--- src/rtl/alu_cmd_issuer_if.sv ---
// rtl/alu_cmd_issuer_if.sv - command, ALU and result signal bundle for alu_cmd_issuer
interface alu_cmd_issuer_if #(
    parameter int DATA_W = 8
);
    logic              cmd_valid;
    logic              cmd_ready;
    logic [3:0]        cmd_opcode;
    logic [DATA_W-1:0] cmd_src1;
    logic [DATA_W-1:0] cmd_src2;

    logic [DATA_W-1:0] alu_src1;
    logic [DATA_W-1:0] alu_src2;
    logic [11:0]       alu_op;
    logic [DATA_W-1:0] alu_result;

    logic              res_valid;
    logic              res_ready;
    logic [DATA_W-1:0] res_data;
    logic [3:0]        res_opcode;
    logic              res_err;
    logic              res_mismatch;

    modport master (
        input  cmd_valid, cmd_opcode, cmd_src1, cmd_src2, alu_result, res_ready,
        output cmd_ready, alu_src1, alu_src2, alu_op,
        output res_valid, res_data, res_opcode, res_err, res_mismatch
    );

    modport slave (
        output cmd_valid, cmd_opcode, cmd_src1, cmd_src2, alu_result, res_ready,
        input  cmd_ready, alu_src1, alu_src2, alu_op,
        input  res_valid, res_data, res_opcode, res_err, res_mismatch
    );
endinterface

--- src/rtl/alu_cmd_issuer.sv ---
// rtl/alu_cmd_issuer.sv - issues one ALU command, captures and returns its result
// Optional result self-check enabled by defining ALU_CMD_SELFCHECK_EN.
module alu_cmd_issuer #(
    parameter int DATA_W = 8,
    parameter int CNT_W  = 16
) (
    input  logic             clk,
    input  logic             resetn,
    alu_cmd_issuer_if.master bus,
    output logic [CNT_W-1:0] issue_cnt
);
    typedef enum logic [1:0] {IDLE, ISSUE, HOLD} state_t;

    state_t     state;
    logic [3:0] op_q;
    logic       op_illegal;

    assign op_illegal = (op_q > 4'd11);

    function automatic logic [11:0] op_decode(input logic [3:0] opc);
        return (opc < 4'd12) ? (12'h001 << opc) : 12'h000;
    endfunction

`ifdef ALU_CMD_SELFCHECK_EN
    logic              chk_hit;
    logic [DATA_W-1:0] chk_exp;

    // Reference covers only the ops with an unambiguous definition across ALU variants
    always_comb begin
        chk_hit = 1'b1;
        chk_exp = '0;
        case (op_q)
            4'd0:    chk_exp = bus.alu_src1 + bus.alu_src2;
            4'd1:    chk_exp = bus.alu_src1 - bus.alu_src2;
            4'd2:    chk_exp = bus.alu_src1 & bus.alu_src2;
            4'd10:   chk_exp = bus.alu_src1 ^ bus.alu_src2;
            default: chk_hit = 1'b0;
        endcase
    end
`else
    assign bus.res_mismatch = 1'b0;
`endif

    always_ff @(posedge clk or negedge resetn) begin
        if (!resetn) begin
            state          <= IDLE;
            op_q           <= '0;
            bus.cmd_ready  <= 1'b0;
            bus.alu_src1   <= '0;
            bus.alu_src2   <= '0;
            bus.alu_op     <= '0;
            bus.res_valid  <= 1'b0;
            bus.res_data   <= '0;
            bus.res_opcode <= '0;
            bus.res_err    <= 1'b0;
            issue_cnt      <= '0;
`ifdef ALU_CMD_SELFCHECK_EN
            bus.res_mismatch <= 1'b0;
`endif
        end else begin
            case (state)
                IDLE: begin
                    if (bus.cmd_valid && bus.cmd_ready) begin
                        op_q          <= bus.cmd_opcode;
                        bus.alu_src1  <= bus.cmd_src1;
                        bus.alu_src2  <= bus.cmd_src2;
                        bus.alu_op    <= op_decode(bus.cmd_opcode);
                        bus.cmd_ready <= 1'b0;
                        state         <= ISSUE;
                    end else begin
                        bus.cmd_ready <= 1'b1;
                    end
                end
                ISSUE: begin
                    bus.alu_op     <= '0;
                    bus.res_valid  <= 1'b1;
                    bus.res_data   <= op_illegal ? '0 : bus.alu_result;
                    bus.res_opcode <= op_q;
                    bus.res_err    <= op_illegal;
`ifdef ALU_CMD_SELFCHECK_EN
                    bus.res_mismatch <= chk_hit && (chk_exp != bus.alu_result);
`endif
                    state          <= HOLD;
                end
                HOLD: begin
                    if (bus.res_ready) begin
                        bus.res_valid <= 1'b0;
                        bus.cmd_ready <= 1'b1;
                        issue_cnt     <= issue_cnt + CNT_W'(1);
`ifdef ALU_CMD_SELFCHECK_EN
                        bus.res_mismatch <= 1'b0;
`endif
                        state         <= IDLE;
                    end
                end
                default: begin
                    bus.alu_op    <= '0;
                    bus.cmd_ready <= 1'b0;
                    state         <= IDLE;
                end
            endcase
        end
    end
endmodule

--- src/flat_wrapper.sv ---
// flat-port wrapper written by rule: the top's interface ports become plain ports
module alu_cmd_issuer_flat 
#(
    parameter int DATA_W = 8,
    parameter int CNT_W  = 16
)
  (clk, resetn, issue_cnt, bus_cmd_valid, bus_cmd_opcode, bus_cmd_src1, bus_cmd_src2, bus_alu_result, bus_res_ready, bus_cmd_ready, bus_alu_src1, bus_alu_src2, bus_alu_op, bus_res_valid, bus_res_data, bus_res_opcode, bus_res_err, bus_res_mismatch);
  alu_cmd_issuer_if #(.DATA_W(DATA_W)) bus_i ();
  input  logic clk;
  input  logic resetn;
  output logic [CNT_W-1:0] issue_cnt;
  input wire logic [$bits(bus_i.cmd_valid)-1:0] bus_cmd_valid;
  input wire logic [$bits(bus_i.cmd_opcode)-1:0] bus_cmd_opcode;
  input wire logic [$bits(bus_i.cmd_src1)-1:0] bus_cmd_src1;
  input wire logic [$bits(bus_i.cmd_src2)-1:0] bus_cmd_src2;
  input wire logic [$bits(bus_i.alu_result)-1:0] bus_alu_result;
  input wire logic [$bits(bus_i.res_ready)-1:0] bus_res_ready;
  output wire logic [$bits(bus_i.cmd_ready)-1:0] bus_cmd_ready;
  output wire logic [$bits(bus_i.alu_src1)-1:0] bus_alu_src1;
  output wire logic [$bits(bus_i.alu_src2)-1:0] bus_alu_src2;
  output wire logic [$bits(bus_i.alu_op)-1:0] bus_alu_op;
  output wire logic [$bits(bus_i.res_valid)-1:0] bus_res_valid;
  output wire logic [$bits(bus_i.res_data)-1:0] bus_res_data;
  output wire logic [$bits(bus_i.res_opcode)-1:0] bus_res_opcode;
  output wire logic [$bits(bus_i.res_err)-1:0] bus_res_err;
  output wire logic [$bits(bus_i.res_mismatch)-1:0] bus_res_mismatch;
  assign bus_i.cmd_valid = bus_cmd_valid;
  assign bus_i.cmd_opcode = bus_cmd_opcode;
  assign bus_i.cmd_src1 = bus_cmd_src1;
  assign bus_i.cmd_src2 = bus_cmd_src2;
  assign bus_i.alu_result = bus_alu_result;
  assign bus_i.res_ready = bus_res_ready;
  assign bus_cmd_ready = bus_i.cmd_ready;
  assign bus_alu_src1 = bus_i.alu_src1;
  assign bus_alu_src2 = bus_i.alu_src2;
  assign bus_alu_op = bus_i.alu_op;
  assign bus_res_valid = bus_i.res_valid;
  assign bus_res_data = bus_i.res_data;
  assign bus_res_opcode = bus_i.res_opcode;
  assign bus_res_err = bus_i.res_err;
  assign bus_res_mismatch = bus_i.res_mismatch;
  alu_cmd_issuer #(.DATA_W(DATA_W), .CNT_W(CNT_W)) u_core (.clk(clk), .resetn(resetn), .bus(bus_i), .issue_cnt(issue_cnt));
endmodule
--- config.mk ---
export PLATFORM = ihp-sg13g2
export DESIGN_NAME = alu_cmd_issuer_flat
export DESIGN_NICKNAME = d
export VERILOG_FILES = /design/src/rtl/alu_cmd_issuer_if.sv /design/src/rtl/alu_cmd_issuer.sv /design/src/flat_wrapper.sv
export SDC_FILE = /design/constraint.sdc
export NUM_CORES = 1
export LEC_CHECK = 0
export BUFFER_PORTS_ARGS = -buffer_cell sg13g2_buf_1
export CAP_MARGIN = 20
export CORE_MARGIN = 20
export CORE_UTILIZATION = 55
export DETAILED_ROUTE_END_ITERATION = 12
export GPL_TIMING_DRIVEN = 0
export PLACE_DENSITY = 0.87
export SYNTH_ARGS = -nofsm -noshare
export SYNTH_HDL_FRONTEND = slang
export SYNTH_SLANG_ARGS = --single-unit
export TNS_END_PERCENT = 100
--- constraint.sdc ---
create_clock -name clk -period 2.8 [get_ports clk]
set_input_delay 0.28 -clock clk [delete_from_list [all_inputs] [get_ports clk]]
set_output_delay 0.28 -clock clk [all_outputs]
set_load 0.02 [all_outputs]
# After elaboration in Yosys (flattened, before gate mapping)
# Index checks and enable logic that the tools add are counted.
# W data, S select, Z words.
# classes
n_eq_ne,4
reduce_logical,9
shift,1
magnitude_cmp,2
bitwise_logic,2
add_sub_neg,1
n_mux,12
# ops
cell,count
$mux W12,2
$pmux W12 S2,1
$add A16 B1 Y16 const B,1
$reduce_and A2 Y1,6
$shl A1 B4 Y12 const A,1
$mux W8,1
$pmux W2 S3,1
$gt A4 B4 Y1 const B,1
$lt A4 B4 Y1 const B,1
$mux W2,2
$mux W1,3
$pmux W1 S3,1
$eq A2 B1 Y1 const B,1
$eq A2 B2 Y1 const B,1
$logic_not A2 Y1,1
$ne A2 B1 Y1 const B,1
$ne A2 B2 Y1 const B,1
$not A1 Y1,2
$pmux W1 S2,1
$reduce_bool A2 Y1,1
$logic_and A1 B1 Y1,1
# totals
reg_bits,65
out_inout_bits,60
elab_cells,42

# Logic depth before layout (Yosys ltp)
# Gate-level depths: netlist of the first run.
# logic_depth
word_depth,4
mapped_depth,6
mapped_depth_nobuf,4

# Least setup slack after synthesis of the first run
# No wires, ideal clock.
# synth_path
kind,input to register
startpoint,in bus_res_ready
endpoint,reg u_core.issue_cnt[7]
slack_ps,1618
path_stages,4
t_arrival_ps,1057
setup_ps,125
cell_sequence,nand3b_1 > nor4_2 > nand4_1 > xnor2_1
# synth_between
elab_chain_cells,1
# synth_rtl
element,line_no,rtl
from (decl),flat_wrapper.sv:17,input wire logic [$bits(bus_i.res_ready)-1:0] bus_res_ready;
$reduce_and A2 Y1 (no source line),--,
to (signal assigned),alu_cmd_issuer.sv:89,issue_cnt <= issue_cnt + CNT_W'(1);
to (decl),alu_cmd_issuer.sv:10,output logic [CNT_W-1:0] issue_cnt
# No other way between the ends.
# A chain may end at the register's enable or synchronous reset.

# Worst setup path after layout of the first run
# layout_path
startpoint,reg u_core.state[1]
endpoint,reg u_core.op_q[2]
# layout_between
elab_chain_cells,2
# layout_rtl
element,line_no,rtl
from (decl),alu_cmd_issuer.sv:14,state_t state;
from (signal assigned),alu_cmd_issuer.sv:46,state <= IDLE;
from (signal assigned),alu_cmd_issuer.sv:69,state <= ISSUE;
from (signal assigned),alu_cmd_issuer.sv:83,state <= HOLD;
$logic_not A2 Y1,alu_cmd_issuer.sv:61,case (state)
$reduce_and A2 Y1 (no source line),--,
to (signal assigned),alu_cmd_issuer.sv:64,op_q <= bus.cmd_opcode;
to (decl),alu_cmd_issuer.sv:15,logic [3:0] op_q;
# No other way between the ends.

==> results of run 1 <==
[sequential cells by signal, summed over array words and instances (netlist names)]
signal                 count
u_core.bus.res_valid       1
u_core.bus.res_err         1
u_core.bus.alu_src2        8
u_core.op_q                4
u_core.state               2
u_core.bus.res_opcode      4
u_core.issue_cnt          16
u_core.bus.alu_op         12
u_core.bus.alu_src1        8
u_core.bus.res_data        8
u_core.bus.cmd_ready       1
[cells in the final DEF (no fill, tap or decap)]
| master | count |
|---|---|
| buf_1 | 113 |
| dfrbpq_1 | 65 |
| inv_1 | 28 |
| mux2_1 | 24 |
| buf_8 | 16 |
| xnor2_1 | 14 |
| nand2_1 | 13 |
| a21o_1 | 13 |
| a22oi_1 | 10 |
| nor4_1 | 7 |
| nor3_1 | 7 |
| nand3_1 | 6 |
| nand4_1 | 3 |
| nand2b_1 | 3 |
| or2_1 | 3 |
| nor2_1 | 2 |
| buf_2 | 2 |
| and4_1 | 2 |
| and2_1 | 2 |
| nand3b_1 | 2 |
| xor2_1 | 2 |
| o21ai_1 | 2 |
| and3_1 | 1 |
| nor4_2 | 1 |
| nor2b_1 | 1 |
| or2_2 | 1 |
| tielo | 1 |
| buf_4 | 1 |
[worst min path at each step]
| stage | from | to | slack (ps) |
|---|---|---|---|
| after CTS | bus_alu_result[6] | u_core.bus.res_data[6] | 120 |
| after floorplan | u_core.op_q[3] | u_core.bus.res_err | 290 |
| final | bus_alu_result[6] | u_core.bus.res_data[6] | 120 |
| after global routing | bus_alu_result[6] | u_core.bus.res_data[6] | 110 |
| after global placement | u_core.issue_cnt[15] | u_core.issue_cnt[15] | 270 |
| after detailed placement | u_core.issue_cnt[15] | u_core.issue_cnt[15] | 270 |
[critical path, cell delays in order, from the launching register on]
cell and delay [ps]:
dfrbpq_1 230, nor2_1 180, and3_1 160, buf_1 100
buf_2 110, buf_1 220, mux2_1 220
[power breakdown]
part           internal [mW]  switching (mW)
clock                  0.446           0.265
sequential              1.69           0.112
combinational          0.329           0.439
[metrics by stage]
stage	util (%)	hold WS, ps
2_1_floorplan	-	292
3_3_place_gp	64.6	268
3_5_place_dp	66.0	274
4_1_cts	71.6	116
5_1_grt	71.6	115
6_report	71.6	123
[cell type report]
| type | instances | area (sq um) | share of cell area, % |
|---|---|---|---|
| sequential | 65 | 3180 | 52.6 |
| clock buffer | 17 | 392 | 6.48 |
| inverter | 13 | 70.8 | 1.17 |
| multi-input combinational | 119 | 1480 | 24.4 |
| timing repair buffer | 106 | 769 | 12.7 |
| tie | 1 | 7.26 | 0.120 |
| buffer | 9 | 68.9 | 1.14 |
| clock inverter | 15 | 81.6 | 1.35 |
[cell families after synthesis]
group	count (synthesis)	share of synthesized area [%]
AOI/OAI and AO/OA	25	6.07
xor gates and xnor gates	16	4.83
and+or+nand+nor	54	10.8
buffers and inverters	22	2.91
other	1	0.151
muxes	24	9.06
DFF	65	66.2
[metal layers]
layer / vias up / track usage, % / wire length, um
Metal3: 17 / 10.9 / 3820
Metal2: 859 / 19.5 / 5070
Metal4: 0 / 0 / 175
Metal1: 1034 / - / -
Metal5: - / 0 / 0
==> results.md, run 1 <==
* Post-Syn Area at between 4000 and 5000 sq um
* Die height at between 100 and 150 um
* Maximum Capacitance Violations at 0
* CP Max Fanout at 8
* Post-CTS Setup Inserts at 0
* Register clock-pin slew on the reported worst setup and hold paths at 30 ps
* Fmax at 744 MHz
* Remaining DRCs at 0
* Finish-stage setup viols at 0
* Static leakage at 189 nW
* TNS Setup at 0 ps
* Unrepaired setup endpoints after global routing: no
* Std-Cell Rows at 24
* Synth Warn # at 1
* Total wire length at 9070 um
* Worst Hold Depth at 3
* R2R Path Start: u_core.state[1]
* #FFs+latches synth at 65
* Seq/Total Area, Yosys at 66.2%
* Worst r2r dst: u_core.op_q[2]
* Least-Margin Pin Slew at 338 ps
* Final #Nets at 364
* CP Launch Type: register
* Dpl cells at 313
* PwrDens at ~540 nW/um^2
* Core box area at 8450 sq um
* Clock Latency Late Sink at 330 ps
* Slew margin rel. at between 80 and 90%
* Yosys cell types at 26
* Status: finished, violations left
* Detailed-placement wirelength estimate at about 7000 um
* Area Growth Syn to Fin at 25.8%
* Count leader, synth: dfrbpq_1
* Max Clock Skew at 2.54 ps
* I/O Buffers at 90
* CP endpoint: u_core.op_q[2]
* Diodes inserted at 0
* Root buffer cell: buf_4
* Share of the synthesized area in the top cell type at 66.2%
* CTS Sinks at 65
* Area leader, netlist: dfrbpq_1
* CTS max path bufs at 2
* Number of tapcells at 0
* Initial DRC count at 96
* CP endpoint kind: register
* Setup Slack @ Placement at 1370 ps
* Initial antenna violation count at 0
* Post-synth top flop: dfrbpq_1
* Layout Cells excl Fill at approximately 350
* Die extent in x at about 130 um
* Worst Path Required at 3010 ps
* Top post-synthesis cells by count: dfrbpq_1, mux2_1, xnor2_1
* Vias per std cell at 5.54
* TritonCTS clock tree: built
* # IOs at ~90
* PostCTS Resize Cnt at 0
* Worst Path Class, Setup: reg -> reg
* Vias at 1910
* Final period utilization at roughly half
* Initial Utilization at a little under three fifths
* Power Total at 3.28 mW
* Pins over their fanout limit at 1
* Syn avg cell area at 23.2 sq um
* Hold Buf Count CTS at 0
* Total die area at 17800 sq um
* Peak supply drop at 4.15 mV
* Remaining global-route overflow at 0
* Design Area, Final at 6050 sq um
* Critical Path AT at approximately 1600 ps
* First-pass GRT wire length at 14000 um
* ANT nets after route at 0
* Post-Synthesis Cells at 207
* Vias in the first global route at 2094
* CTS Buf Count at 17
* Failing checks: max-fanout violations
* Fin crit period at about 1300 ps
* Hold Violations, Final at 0
* Routability-driven placement congestion ratio at 0.513
* Wire per inst at 26.3 um
* Drt pass-1 iters at 4
* Net count after synthesis at 239
* Worst r2r path cells at 6
* DP Area at ~5600 sq um
* Final Worst Setup Slack at ~1500 ps
* Hold crit path type: in -> reg
* Largest net degree at the start of global routing at 17
* GR Util All Layers at 7.32%
* Register-to-register setup slack at about 1500 ps
* CP startpoint: u_core.state[1]
* Share of cells above drive strength 1 at 6.09%
* # H-tree levels at 4
* Fillcell total at 374
* Fin. max-slew vios at 0
* Synth area leaders: dfrbpq_1, mux2_1, xnor2_1
Power figures use the tool's default switching activity.
==> run 2, diff against run 1 <==
--- a/config.mk
+++ b/config.mk
@@ -5,13 +5,14 @@
 export SDC_FILE = /design/constraint.sdc
 export NUM_CORES = 1
 export LEC_CHECK = 0
+export ABC_AREA = 1
 export BUFFER_PORTS_ARGS = -buffer_cell sg13g2_buf_1
 export CAP_MARGIN = 20
 export CORE_MARGIN = 20
-export CORE_UTILIZATION = 55
+export CORE_UTILIZATION = 46
 export DETAILED_ROUTE_END_ITERATION = 12
 export GPL_TIMING_DRIVEN = 0
-export PLACE_DENSITY = 0.87
+export PLACE_DENSITY = 0.77
 export SYNTH_ARGS = -nofsm -noshare
 export SYNTH_HDL_FRONTEND = slang
 export SYNTH_SLANG_ARGS = --single-unit
==> constraint.sdc (replaced) <==
create_clock -name clk -period 1.2 [get_ports clk]
set_input_delay 0.12 -clock clk [delete_from_list [all_inputs] [get_ports clk]]
set_output_delay 0.12 -clock clk [all_outputs]
set_load 0.02 [all_outputs]
==> run 2 against run 1 <==
Worst setup slack got worse by 1500 ps. The run ends with max-fanout violations, negative setup slack unresolved. Largest power group unchanged. Combinational power rose to 2.5 times the previous value. Fmax rose by 6.9%. Worst hold slack got worse by 110 ps. Sequential share of layout area fell by 5.5 points. Via count rose by 19%. Count of clock-buffer cells in the layout did not move. Synthesized cell count rose by 19%.
==> results.md, run 2 <==
* Slew margin rel. at 89.8%
* Area Growth Syn to Fin at 38.5%
* Share of cells above drive strength 1 at 9.95%
* Seq/Total Area, Yosys at 65.1%
* Top post-synthesis cells by count: dfrbpq_1, inv_1, o21ai_1
* Metal3 capacity usage during global routing at 11.6%
* Yosys cell types at 21
* Number of tapcells at 0
* Failing checks: max-fanout violations, negative setup slack
* CTS max path bufs at 2
* Multi-input gate area at 1480 sq um
* Total die area at 20500 sq um
* Net count after synthesis at around 280
* Fin Hold WS at 12.0 ps
* Peak-usage layer in the global routing report: Metal2
* Die extent in x at around 140 um
* ANT nets after route at 0
* Core box area at 10100 sq um
* Status: finished, violations left
* Maximum Capacitance Violations at 0
* PwrDens at 1150 nW/um^2
* TNS Setup at -158 ps
* Remaining DRCs at 0
* Routability-driven placement congestion ratio at 0.498
* Fillcell total at 472
* # IOs at 92
* Post-Synthesis Cells at 246
* Final period utilization at 105%
* Detailed-placement wirelength estimate at 7710 um
* Remaining global-route overflow at 0
* Worst Path Required at about 1400 ps
* Setup Slack @ Placement at -448 ps
* # H-tree levels at 4
* Area leader, netlist: dfrbpq_1
* TritonCTS clock tree: built
* DP Area at 5710 sq um
* GR Layer Usage Metal4 at 0%
* Post-synth top flop: dfrbpq_1
* Unrepaired setup endpoints after global routing: yes
* Post-Syn Area at 4890 sq um
* Synth area leaders: dfrbpq_1, mux2_1, o21ai_1
* Diodes inserted at 0
* Wire per inst at between 20 and 25 um
* Initial antenna violation count at 0
* First-pass GRT wire length at 16100 um
* Initial DRC count at 81
* CP Max Fanout at 3
* Fin. max-slew vios at 0
* Max reg flops at 16
* CP endpoint kind: register
* Hold Violations, Final at 0
* Finish-stage setup viols at 4
* Die height at 143 um
* Global Route Metal2 Usage at approximately 18%
* Least-Margin Pin Slew at ~250 ps
* Biggest regs: u_core.issue_cnt x16, u_core.bus.alu_op x12
* Initial Utilization at 48.5%
* CTS Sinks at 65
* FF/Latch Area at 3200 sq um
* Register clock-pin slew on the reported worst setup and hold paths at 30 ps
* Fin crit period at 1260 ps
* Commonest non-fill, non-tap cell in the layout: buf_1
* Fmax at 795 MHz
* I/O Buffers at 90
* Final #Nets at approximately 450
* Worst Path Class, Setup: reg -> reg
* Final Worst Setup Slack at -57.5 ps
* Total wire length at 10600 um
* Commonest cells after routing, fill and taps aside: buf_1, dfrbpq_1, inv_1, o21ai_1, dlygate4sd3_1
* #FFs+latches synth at 65
* Vias per std cell at 5.28
* Drt pass-1 iters at 4
* CTS Buf Count at 17
* CP Launch Type: register
* Largest stage delay, worst path at 190 ps
* Hold crit path type: in -> reg
* GR Util All Layers at 7.29%
* Cell Chain, Critical Path: nand2_2 > nor3_2 > nand4_1 > nor3_2 > nand3_1 > nor3_2 > buf_2 > xnor2_1
* Vias at roughly 2300
* Static leakage at 255 nW
* Most used cell, CP: nor3_2
* Count leader, synth: dfrbpq_1
* Design Area, Final at 6780 sq um
* Largest reg by FF count: u_core.issue_cnt
* Largest net degree at the start of global routing at 17
* Pins over their fanout limit at 1
* Syn avg cell area at 19.9 sq um
* Clock Latency Late Sink at 320 ps
* Share of the synthesized area in the top cell type at between 60% and 70%
* Critical Path AT at 1450 ps
* Vias in the first global route at 2391
* Root buffer cell: buf_4
* CP max-delay cell: dfrbpq_2
* Peak supply drop at 10.6 mV
* Std-Cell Rows at 26
* Max Clock Skew at 5.29 ps
* Synth Warn # at 1
==> run 2: repair_timing <==
action,4_1_cts,5_1_grt
endpoints found under the setup margin,20,25
resized for setup,7,7
hold buffers,24,1
pin swaps,7,9
setup buffers,18,9
endpoints found under the hold margin,24,1
==> run 2: routing by layer <==
metal	vias to the layer above	routed length (um)
Metal5	-	0
Metal1	1225	-
Metal2	1025	5810
Metal3	30	4750
Metal4	0	72
==> run 2: cells by family (layout without fill, tap and decap cells) <==
family          after synthesis  after routing  share of synthesized area, %
xor+xnor                     10             10                          2.97
compound gates               34             34                          6.45
other cells                   1              1                         0.148
simple gates                 72             72                          12.7
flops                        65             65                          65.1
buf+inv                      44            230                          5.27
mux                          20             20                          7.42
==> run 2: layout make-up <==
class	count	share of cell area, %
inverter	37	3.13
sequential	65	47.1
multi-input combinational	136	21.8
clock inverter	15	1.20
tie	1	0.107
clock buffer	17	5.78
timing repair buffer	154	20.1
buffer	7	0.776
==> run 2: where the power goes <==
part	switching (mW)	internal, mW
Clock	0.625	1.04
Combinational	1.16	0.794
Sequential	0.257	3.95
Total	2.04	5.78
==> run 2: through the flow <==
step	power (mW)	instances	util, %
after floorplan	5.32	246	-
after global placement	5.92	336	55.2
after detailed placement	6.03	355	56.5
after CTS	7.79	428	66.5
after global routing	8.18	432	67.1
final	7.82	432	67.1
==> run 2: worst paths after layout <==
kind / from / end / slack, ps / cells after the start
worst max-delay path: u_core.issue_cnt[1] / u_core.issue_cnt[12] / -60 / 8
worst min-delay path: bus_res_ready / u_core.state[1] / 10 / 2
worst max register to register: u_core.issue_cnt[1] / u_core.issue_cnt[12] / -60 / 8
worst min register to register: u_core.issue_cnt[15] / u_core.issue_cnt[15] / 280 / 1
max in group asynchronous: resetn / u_core.bus.alu_src2[6] / 570 / 4
min in group asynchronous: resetn / u_core.issue_cnt[15] / 100 / 2
==> run 2: critical path: cells and delay by family, from the launching register on <==
kind,cells,cell delay [ps]
buffers and inverters,1,120
XOR/XNOR,1,90
flip-flops,1,190
AND/OR/NAND/NOR,6,720
==> run 3, diff against run 2 <==
--- a/config.mk
+++ b/config.mk
@@ -10,10 +10,11 @@
 export CAP_MARGIN = 20
 export CORE_MARGIN = 20
 export CORE_UTILIZATION = 46
+export CTS_BUF_LIST = sg13g2_buf_8 sg13g2_buf_16
 export DETAILED_ROUTE_END_ITERATION = 12
 export GPL_TIMING_DRIVEN = 0
 export PLACE_DENSITY = 0.77
 export SYNTH_ARGS = -nofsm -noshare
 export SYNTH_HDL_FRONTEND = slang
 export SYNTH_SLANG_ARGS = --single-unit
-export TNS_END_PERCENT = 100
+export TNS_END_PERCENT = 20
==> run 3 against run 2 <==
The flow still finishes with violations (max-fanout violations, negative setup slack). Sequential share of layout area is 0.94 points lower. Worst hold slack improved by 2.7 ps. Non-clock buffer count shrank 13. Register-to-register slack got worse by 190 ps. Combinational power down 4%. Cell area grew 2.0%. Routed wire length is 1.2% higher.
==> results.md, run 3 (synthesized netlist as in run 2, its figures left out) <==
* Status: finished, violations left
* Failing checks: max-fanout violations, negative setup slack
* Least-Margin Pin Slew at 266 ps
* Unrepaired setup endpoints after global routing: yes
* GR Util All Layers at a little over 7%
* Routability-driven placement congestion ratio at about 0.50
* Vias in the first global route at 2349
* CP max-delay cell: nand4_1
* Metal4 wire length at 132 um
* CTS Buf Count at 17
* Fillcell total at 455
* Total wire length at 10800 um
* I/O Buffers at 90
* Static leakage at 254 nW
* Final #Nets at 438
* Hold crit path type: in -> reg
* Register clock-pin slew on the reported worst setup and hold paths at 30 ps
* Vias per std cell at 5.39
* Final Worst Setup Slack at -244 ps
* Largest reg by FF count: u_core.issue_cnt
* Largest stage delay, worst path at 200 ps
* Metal3 WL at 4660 um
* Worst Path Class, Setup: reg -> reg
* Fin crit period at between 1000 and 1500 ps
* Peak supply drop at 13.5 mV
* CP Launch Type: register
* Vias at 2257
* Remaining global-route overflow at 0
* Initial Utilization at 48.5%
* Remaining DRCs at 0
* Design Area, Final at 6910 sq um
* Peak-usage layer in the global routing report: Metal2
* CP endpoint kind: register
* Worst Path Required at 1370 ps
* Wire per inst at between 20 and 30 um
* Area Growth Syn to Fin at 41.3%
* CTS max path bufs at 2
* Fmax at 693 MHz
* Final period utilization at 120%
* Biggest regs: u_core.issue_cnt x16, u_core.bus.alu_op x12
* Finish-stage setup viols at 11
* Max Clock Skew at 10.2 ps
* Diodes inserted at 0
* Largest net degree at the start of global routing at 17
* Max reg flops at 16
* CTS Sinks at 65
* Maximum Capacitance Violations at 0
* ANT nets after route at 0
* Root buffer cell: buf_8
* Global Route Metal2 Usage at 19.3%
* Power Total at ~9 mW
* Slew margin rel. at 89.4%
* CP Max Fanout at 3
* WL Metal2 at 5970 um
* Die height at 143 um
* Hold Violations, Final at 0
* Drt pass-1 iters at 4
* Die extent in x at 143 um
* GR Layer Usage Metal4 at 0%
* Detailed-placement wirelength estimate at 7750 um
* Cell Chain, Critical Path: inv_4 > nand2_2 > nor2b_2 > nand4_1 > buf_2 > nor3_2 > nand3_1 > nor3_2 > nand3_1 > xnor2_1
* Metal3 capacity usage during global routing at between 10% and 20%
* Number of tapcells at 0
* # IOs at between 90 and 100
* DP Area at 5710 sq um
* Share of cells above drive strength 1 at between 10% and 20%
* # H-tree levels at 4
* Commonest non-fill, non-tap cell in the layout: buf_1
* First-pass GRT wire length at 15900 um
* Clock Latency Late Sink at 290 ps
* TritonCTS clock tree: built
* Critical Path AT at 1620 ps
* Std-Cell Rows at 26
* Fin. max-slew vios at 0
* Initial antenna violation count at 0
* Register-to-register setup slack at -240 ps
* Core box area at 10100 sq um
* PwrDens at 1290 nW/um^2
* Initial DRC count at 177
* Commonest cells after routing, fill and taps aside: buf_1, dfrbpq_1, inv_1, o21ai_1
* Pins over their fanout limit at 1
* Total die area at slightly above 20000 sq um
run 3: repair_timing:
item / 4_1_cts / 5_1_grt
pin swaps: 6 / 4
setup endpoints to repair: 14 / 25
hold endpoints to repair: 5 / 3
setup buffers: 23 / 3
hold buffers: 5 / 3
resized for setup: 8 / 12
run 3: worst paths after layout:
check	endpoint	start	cells after the start
max in group asynchronous	u_core.bus.alu_src2[2]	resetn	5
setup / recovery	u_core.issue_cnt[15]	u_core.state[0]	10
min in group asynchronous	u_core.issue_cnt[15]	resetn	2
hold / removal	u_core.bus.alu_src1[5]	bus_cmd_src1[5]	2
hold reg to reg	u_core.issue_cnt[15]	u_core.issue_cnt[15]	1
setup reg to reg	u_core.issue_cnt[15]	u_core.state[0]	10
run 3: per-layer routing:
metal   part of all wire [%]  vias to the layer above
Metal1                     -                     1195
Metal2                    56                     1035
Metal3                    43                       27
Metal4                   1.2                        0
Metal5                     0                        -
run 3: critical path, delay by kind of cell, from the launching register on:
| kind | cells | cell delay [ps] |
|---|---|---|
| AND/OR/NAND/NOR | 7 | 860 |
| flip-flops | 1 | 190 |
| buffers and inverters | 2 | 170 |
| XOR/XNOR | 1 | 110 |
run 3: where the power goes:
| part | switching (mW) | total (mW) | internal, mW |
|---|---|---|---|
| clock | 0.799 | 2.83 | 2.03 |
| sequential | 0.251 | 4.20 | 3.95 |
| combinational | 1.13 | 1.88 | 0.752 |
| total | 2.18 | 8.91 | 6.73 |
run 3: layout make-up:
cell class / instances / area (sq um) / share of cell area, %
Clock inverter: 15 / 81.6 / 1.18
Inverter: 37 / 212 / 3.07
Timing Repair Buffer: 141 / 1140 / 16.4
Multi-Input combinational cell: 136 / 1480 / 21.4
Tie cell: 1 / 7.26 / 0.105
Sequential cell: 65 / 3200 / 46.2
Buffer: 7 / 52.6 / 0.761
Clock buffer: 17 / 749 / 10.8
run 3: stage by stage:
stage	utilization (%)	cells	hold slack (ps)	setup WS [ps]	setup TNS [ps]
6_report	68.5	419	14.7	-244	-2070
3_5_place_dp	56.5	355	278	-506	-2460
4_1_cts	67.5	415	2.98	-121	-547
2_1_floorplan	-	246	217	-224	-591
3_3_place_gp	55.2	336	267	-680	-44740
5_1_grt	68.5	419	0.987	-357	-3020
